$ cat config.mk
export PLATFORM = asap7
export DESIGN_NAME = weight_multiply
export DESIGN_NICKNAME = d
export VERILOG_FILES = /design/src/rtl/machina_pkg.sv /design/src/rtl/weight_ram.sv /design/src/rtl/weight_multiply.sv
export SDC_FILE = /design/constraint.sdc
export NUM_CORES = 2
export LEC_CHECK = 0
export ABC_CLOCK_PERIOD_IN_PS = 930
export BUFFER_PORTS_ARGS = -buffer_cell BUFx2_ASAP7_75t_R
export CORE_MARGIN = 1
export CORE_UTILIZATION = 30
export CORNER = TC
export CTS_CLUSTER_SIZE = 8
export DETAILED_ROUTE_END_ITERATION = 7
export GPL_ROUTABILITY_DRIVEN = 0
export PLACE_DENSITY = 0.48
export SKIP_CTS_REPAIR_TIMING = 1
export SYNTH_ARGS = -nofsm -noshare
export SYNTH_HDL_FRONTEND = slang
export SYNTH_HIERARCHICAL = 1
export SYNTH_MINIMUM_KEEP_SIZE = 0
export SYNTH_SLANG_ARGS = --single-unit
$ cat constraint.sdc
# times in ps, capacitances in fF
create_clock -name clk -period 930 [get_ports clk]
set_clock_uncertainty 5 [all_clocks]
set_input_delay 186 -clock clk [delete_from_list [all_inputs] [get_ports clk]]
set_output_delay 186 -clock clk [all_outputs]
set_load 0.5 [all_outputs]
$ cat src/rtl/machina_pkg.sv
// Shared widths and handshake convention for the machina datapath blocks.
// Handshake: a transfer happens in a cycle where stb & rdy are both high.
// Framing: a vector is a contiguous run of asserted stb; the first stb-low
// cycle marks the end of the vector.
package machina_pkg;

  localparam int unsigned DEF_ARGW  = 16;
  localparam int unsigned DEF_WGTW  = 16;
  localparam int unsigned DEF_RESW  = 32;
  localparam int unsigned DEF_ADDRW = 6;

endpackage

$ cat src/rtl/weight_ram.sv
// Synchronous RAM with one write port and one registered read port.
module weight_ram
  import machina_pkg::*;
#(
  parameter int unsigned WIDTH = DEF_WGTW,
  parameter int unsigned AW    = DEF_ADDRW
) (
  input  logic             clk,
  input  logic             wr_en,
  input  logic [AW-1:0]    wr_adr,
  input  logic [WIDTH-1:0] wr_dat,
  input  logic             rd_en,
  input  logic [AW-1:0]    rd_adr,
  output logic [WIDTH-1:0] rd_dat
);

  localparam int unsigned DEPTH = 2 ** AW;

  logic [WIDTH-1:0] mem [DEPTH];

  // Write port and registered read port; contents are never cleared.
  always_ff @(posedge clk) begin
    if (wr_en) begin
      mem[wr_adr] <= wr_dat;
    end
    if (rd_en) begin
      rd_dat <= mem[rd_adr];
    end
  end

endmodule

$ cat src/rtl/weight_multiply.sv
// Multiplies each element of an input vector by a per-position signed weight
// and streams the full-width signed products to the accumulate stage.
module weight_multiply
  import machina_pkg::*;
#(
  parameter int unsigned ARGW  = DEF_ARGW,
  parameter int unsigned WGTW  = DEF_WGTW,
  parameter int unsigned RESW  = DEF_RESW,
  parameter int unsigned ADDRW = DEF_ADDRW
) (
  input  logic             clk,
  input  logic             rst,
  input  logic             arg_stb,
  input  logic [ARGW-1:0]  arg_dat,
  output logic             arg_rdy,
  output logic             res_stb,
  output logic [RESW-1:0]  res_dat,
  input  logic             res_rdy,
  input  logic             wgt_stb,
  input  logic [ADDRW-1:0] wgt_adr,
  input  logic [WGTW-1:0]  wgt_dat,
  output logic             wgt_rdy
);

  logic                         en;
  logic                         v0;
  logic [ADDRW-1:0]             idx;
  logic signed [ARGW-1:0]       arg_reg;
  logic [WGTW-1:0]              wgt_rd;
  logic signed [ARGW+WGTW-1:0]  prod;
  logic                         wgt_we;

  // Stalls freeze the whole pipeline so a vector never gets a mid-run bubble.
  assign en      = ~res_stb | res_rdy;
  assign arg_rdy = en;

  // Weight writes only while nothing is in flight, so no read/write conflict.
  assign wgt_rdy = ~arg_stb & ~v0 & ~res_stb;
  assign wgt_we  = wgt_stb & wgt_rdy;

  // Full-precision signed product; RESW >= ARGW+WGTW keeps the extreme case exact.
  assign prod = $signed(arg_reg) * $signed(wgt_rd);

  weight_ram #(
    .WIDTH (WGTW),
    .AW    (ADDRW)
  ) u_weight_ram (
    .clk    (clk),
    .wr_en  (wgt_we),
    .wr_adr (wgt_adr),
    .wr_dat (wgt_dat),
    .rd_en  (en),
    .rd_adr (idx),
    .rd_dat (wgt_rd)
  );

  // Element index: restarts on every stb-low cycle, wraps modulo RAM depth.
  always_ff @(posedge clk) begin
    if (rst) begin
      idx <= '0;
    end else if (!arg_stb) begin
      idx <= '0;
    end else if (en) begin
      idx <= idx + ADDRW'(1);
    end
  end

  // Stage 0: capture the element alongside the weight read.
  always_ff @(posedge clk) begin
    if (rst) begin
      v0      <= 1'b0;
      arg_reg <= '0;
    end else if (en) begin
      v0 <= arg_stb;
      if (arg_stb) begin
        arg_reg <= arg_dat;
      end
    end
  end

  // Stage 1: register the sign-extended product and its valid.
  always_ff @(posedge clk) begin
    if (rst) begin
      res_stb <= 1'b0;
      res_dat <= '0;
    end else if (en) begin
      res_stb <= v0;
      res_dat <= RESW'(prod);
    end
  end

endmodule

======== Word level (Yosys, flattened, before mapping) ========
Memories as Yosys holds them, arrays and structs flattened. A register that Yosys moved wholly into a read port is not among the register bits.
Index checks and enable logic that the tools add are counted.
word-level totals
  register bits after elaboration ......... 56
  RAM bits ................................ 1024
  logic and storage cells ................. 19
  memories ................................ 1
memories
  name              depth  bits a word  rd ports  clocked after Yosys merged registers in  wr ports  RTL line          RTL
  u_weight_ram.mem  64     16           1         1                                        1         weight_ram.sv:19  logic [WIDTH-1:0] mem [DEPTH];
operators by class
  add/sub/neg operators ................... 1
  multipliers ............................. 1
  multiplexer cells ....................... 2
  bitwise logic cells ..................... 7
  reduce and logical (&&, ||, !) cells .... 2
operator list
  kind                                          count
  multiplier 16 x 16 -> 32 bit                  1
  adder 6 x 1 -> 6 bit (second input constant)  1
  bitwise AND 1 bit                             3
  NOT 1 bit                                     3
  2-to-1 mux 1 bit                              2
  AND reduction 2 bit                           1
  OR reduction 2 bit                            1
  bitwise OR 1 bit                              1

======== Logic depth before layout (Yosys ltp) ========
  depth in word-level cells ............... 6
  mapped depth ............................ 29

======== By module ========
Netlist, hierarchy kept.
modules (own cells, without submodules)
  module           instances  cells an instance  area each (µm²)
  weight_ram       1          5608               695.102
  weight_multiply  1          1623               178.415

======== Least setup slack after synthesis ========
OpenSTA, ideal clock, no wires.
  kind .................................... reg2reg
  from .................................... register u_weight_ram.rd_dat[2] (read register of u_weight_ram.mem)
  to ...................................... register res_dat[30]
  arrival ................................. 963.4 ps
  path slack .............................. -58.6 ps
  cell stages (with the launch flop) ...... 28
  buffers on the path ..................... 2
  clock period less this slack ............ 988.6 ps
  cells stage by stage .................... DFFHQNx1 > INVx1 > BUFx2 > BUFx2 > AND2x2 > FAx1 > XNOR2x2 > XOR2x2 > FAx1 > INVx1 > FAx1 > AND2x2 > OR4x1 > AND3x1 > NOR2x1 > FAx1 > MAJx2 > AOI211x1 > AO21x1 > AO21x1 > OAI21x1 > OA21x2 > OA211x2 > AO221x1 > MAJx2 > OAI21x1 > OR3x1 > AND3x1
on the way
  cells in the longest elaborated chain, start to end .. 1
RTL lines
  what                          RTL line               RTL
  start: declaration            weight_ram.sv:14       output logic [WIDTH-1:0] rd_dat
  multiplier 16 x 16 -> 32 bit  weight_multiply.sv:42  assign prod = $signed(arg_reg) * $signed(wgt_rd);
  end signal: assignment        weight_multiply.sv:88  res_dat <= RESW'(prod);
  end: declaration              weight_multiply.sv:17  output logic [RESW-1:0] res_dat,
No other way between the ends.
A chain may end at the register's enable or synchronous reset.

======== Worst setup path in the final report ========
  from .................................... register arg_reg[10]
  to ...................................... register res_dat[30]
on the way
  cells in the longest elaborated chain, start to end .. 1
RTL lines
  what                          RTL line               RTL
  start: declaration            weight_multiply.sv:28  logic signed [ARGW-1:0] arg_reg;
  start signal: assignment      weight_multiply.sv:76  arg_reg <= arg_dat;
  multiplier 16 x 16 -> 32 bit  weight_multiply.sv:42
No other way between the ends.

==> results.txt <==
Area share of the largest cell type after synthesis: 0.366
Final critical path time including I/O delays and setup: 906 ps
Run status: finished clean
Number of vias per cell after detailed routing: 7.63
Deepest level of the CTS H-tree: 4
Worst Setup Path Type: reg -> reg
Number of flip-flops in the largest register: 1024
Mean instance size in the synthesized netlist: 0.121 sq um
Total inserted antenna cells: 0
Type of element capturing the critical path: flip-flop
Via count of the first global-routing pass: 51700
Fraction of registers with async set or reset after synthesis: 0
Relative max-transition margin: 0.127
Cell variety after synth: 44
Number of top-level pins: 78
Register Area: 320 sq um
Most frequent cells in the layout: AO21x1 (1122), DFFHQNx1 (1096), NOR2x1 (1091), INVx1 (890), NAND2x1 (562)
Largest area contributor in the synthesized netlist: DFFHQNx1
DR pass1 iterations: 4
Post-synthesis simple-gate area fraction: 0.236
Clock insertion delay at the later pin of the skew report: 121 ps
Ranking of synthesized cells by area: DFFHQNx1 (37%), AO21x1 (11%), NOR2x1 (11%), OA211x2 (7.2%), NAND2x1 (5.6%)
Number of endpoints with negative hold slack in the final report: 0
Highest cell delay on the worst timing path: 71 ps
DIE AREA: 3130 sq um
Final routed DRC violation total: 0
Slew of the pin with the lowest slew margin: 279 ps
Cell area reported after detailed placement: 868 sq um
CP arrival: 998 ps
Yosys warning count: 33
Fmax: 1100 MHz
Starting density of the core: 0.302
Clock Sink Count: 1096
Root buffer selected by CTS: BUFx16f
Largest register by flop count: u_weight_ram/mem
Final setup fails: 0
Leak pwr: 864 nW
Initial DRC Count: 1170
Largest net degree at the start of global routing: 129
# Max-Cap Violations: 0
Total wirelength of the detailed-routed design: 22000 um
WP buf/inv: 7
Post-Synthesis Net Count: 7505
Adder-cell area share of the yosys netlist: 0.0594
CTS tree: built
Parity-gate share of the synthesized area counting xor and xnor cells: 0.0252
Number of nets in the layout: 7336
Number of nets still failing antenna checks after routing: 0
Height of the die: 56.0 um
Post-CTS clock slew at the launch and capture registers of the worst setup and hold paths: 12 ps
Top flop regs: u_weight_ram/mem: 1024 flops, res_dat: 32 flops
Dominant combinational cell family by area after synthesis: simple AND/OR/NAND/NOR gates
Synthesized instance count: 7231
Share of post-route cells with drive strength above 1: 0.244
Maximum vdd drop: 14400 uV
Layout Utilization: 0.325
Standard-cell row count: 199
Total half-perimeter wirelength after legalization and detailed placement: 13800 um
WL per Instance: 2.87 um
Most common cell after layout, fill and taps aside: AO21x1
Compound-Gate Fraction of Synth Area: 0.216
Most used DFF post-synth: DFFHQNx1
Buffers on Ports: 77
PwrDens: 8870 nW/um^2
Min Hold Slack: 54.0 ps
Top delay family on crit path: adder cells
Area of combinational cells with multiple inputs: 469 sq um
Yosys reg bits: 1096
Clock buffer count from CTS: 162
Master of the slowest instance on the critical path: FAx1
Cell area after layout: 941 sq um
# fillers: 13100
Fraction of the yosys area taken by sequential cells: 0.366
Buffer depth of the longest clock path: 4
Core box area: 2900 sq um
Fraction of the cycle the final worst path needs: 0.974
Global-route total usage across every layer: 0.0816
Crit-path max FO: 15
Die X: 56.0 um
Post-Synthesis Cell Area: 874 sq um
CP Data Required Time: 1022 ps
Number of max-slew violations in the final report: 0
Growth of design area from synthesis to finish: 7.75%
Nature of the critical path startpoint: flip-flop
Detailed-route via count: 58500
Global-route wire length before repair: 31800 um
Register-to-register setup slack: 24 ps
Sum of overflow across all layers after global routing: 0
Worst min path class: reg -> reg
-- area by class of cell --
| type | instances | area share |
|---|---|---|
| multi-input cells | 4624 | 0.498 |
| clock inverters | 3 | 0.000465 |
| flip-flops and latches | 1096 | 0.340 |
| clock buffers | 165 | 0.0746 |
| repair buffers | 268 | 0.0262 |
| inverters | 910 | 0.0428 |
| well taps | 599 | 0.0186 |
-- cells in the mapped netlist, types with 2 or more instances --
master    instances
AND2x2          294
AND3x1           84
AND4x1           23
AND5x1            4
AO211x2           6
AO21x1         1123
AO221x1           4
AO22x1            4
AO32x1            5
AOI211x1          4
AOI21x1           9
AOI22x1           2
BUFx2           544
BUFx3            44
BUFx4f            5
BUFx6f            7
DFFHQNx1       1096
FAx1            231
INVx1           903
INVx2             4
INVx3             3
MAJx2            36
NAND2x1         562
NOR2x1         1091
NOR2x2            2
NOR3x1            3
OA211x2         542
OA21x2          164
OA222x2           8
OA33x2            7
OAI21x1          11
OAI22x1          12
OR2x2            68
OR3x1            60
OR4x1           122
OR5x1             2
XNOR2x2          87
XOR2x2           49
-- per-stage QoR --
stage / power (W) / setup WS (ps) / cells / TNS [ps]
floorplan: 0.00543 / -18.4 / 7231 / -18.4
global placement: 0.00586 / -14.3 / 7471 / -24.9
detailed placement: 0.00587 / -7.37 / 7471 / -10.5
CTS: 0.00822 / -9.21 / 7639 / -14.1
global route: 0.00866 / -1.27 / 7665 / -1.27
finish: 0.00835 / 24.4 / 7665 / 0
-- layer usage --
metal  global-route usage  part of all wire  wire length [um]
M3                  0.164              0.47             10400
M4                 0.0207             0.074              1640
M2                  0.202              0.44              9570
M6                      0                 0                 0
M5                 0.0108             0.016               359
M7                      0                 0                 0
-- final timing paths --
check                           start                        to  depth (start not counted)
max          arg_reg[10]$_SDFFE_PP0P_  res_dat[30]$_SDFFE_PP0P_                         25
min                   v0$_SDFFE_PP0P_      res_stb$_SDFFE_PP0P_                          1
max reg2reg  arg_reg[10]$_SDFFE_PP0P_  res_dat[30]$_SDFFE_PP0P_                         25
min reg2reg           v0$_SDFFE_PP0P_      res_stb$_SDFFE_PP0P_                          1
-- logic make-up after synthesis --
group / count (synthesis)
and+or+nand+nor: 2318
buffers and inverters: 1511
xor gates and xnor gates: 137
AOI/OAI and AO/OA: 1902
adders and majority gates: 267
DFF: 1096
-- power breakdown --
| group | leakage [nW] | switching [W] | total [W] | internal (W) |
|---|---|---|---|---|
| logic | 509 | 0.00190 | 0.00416 | 0.00226 |
| clock network | 115 | 0.000633 | 0.00234 | 0.00171 |
| registers | 240 | 0.000119 | 0.00185 | 0.00173 |
(Power assumes the default switching activity.)
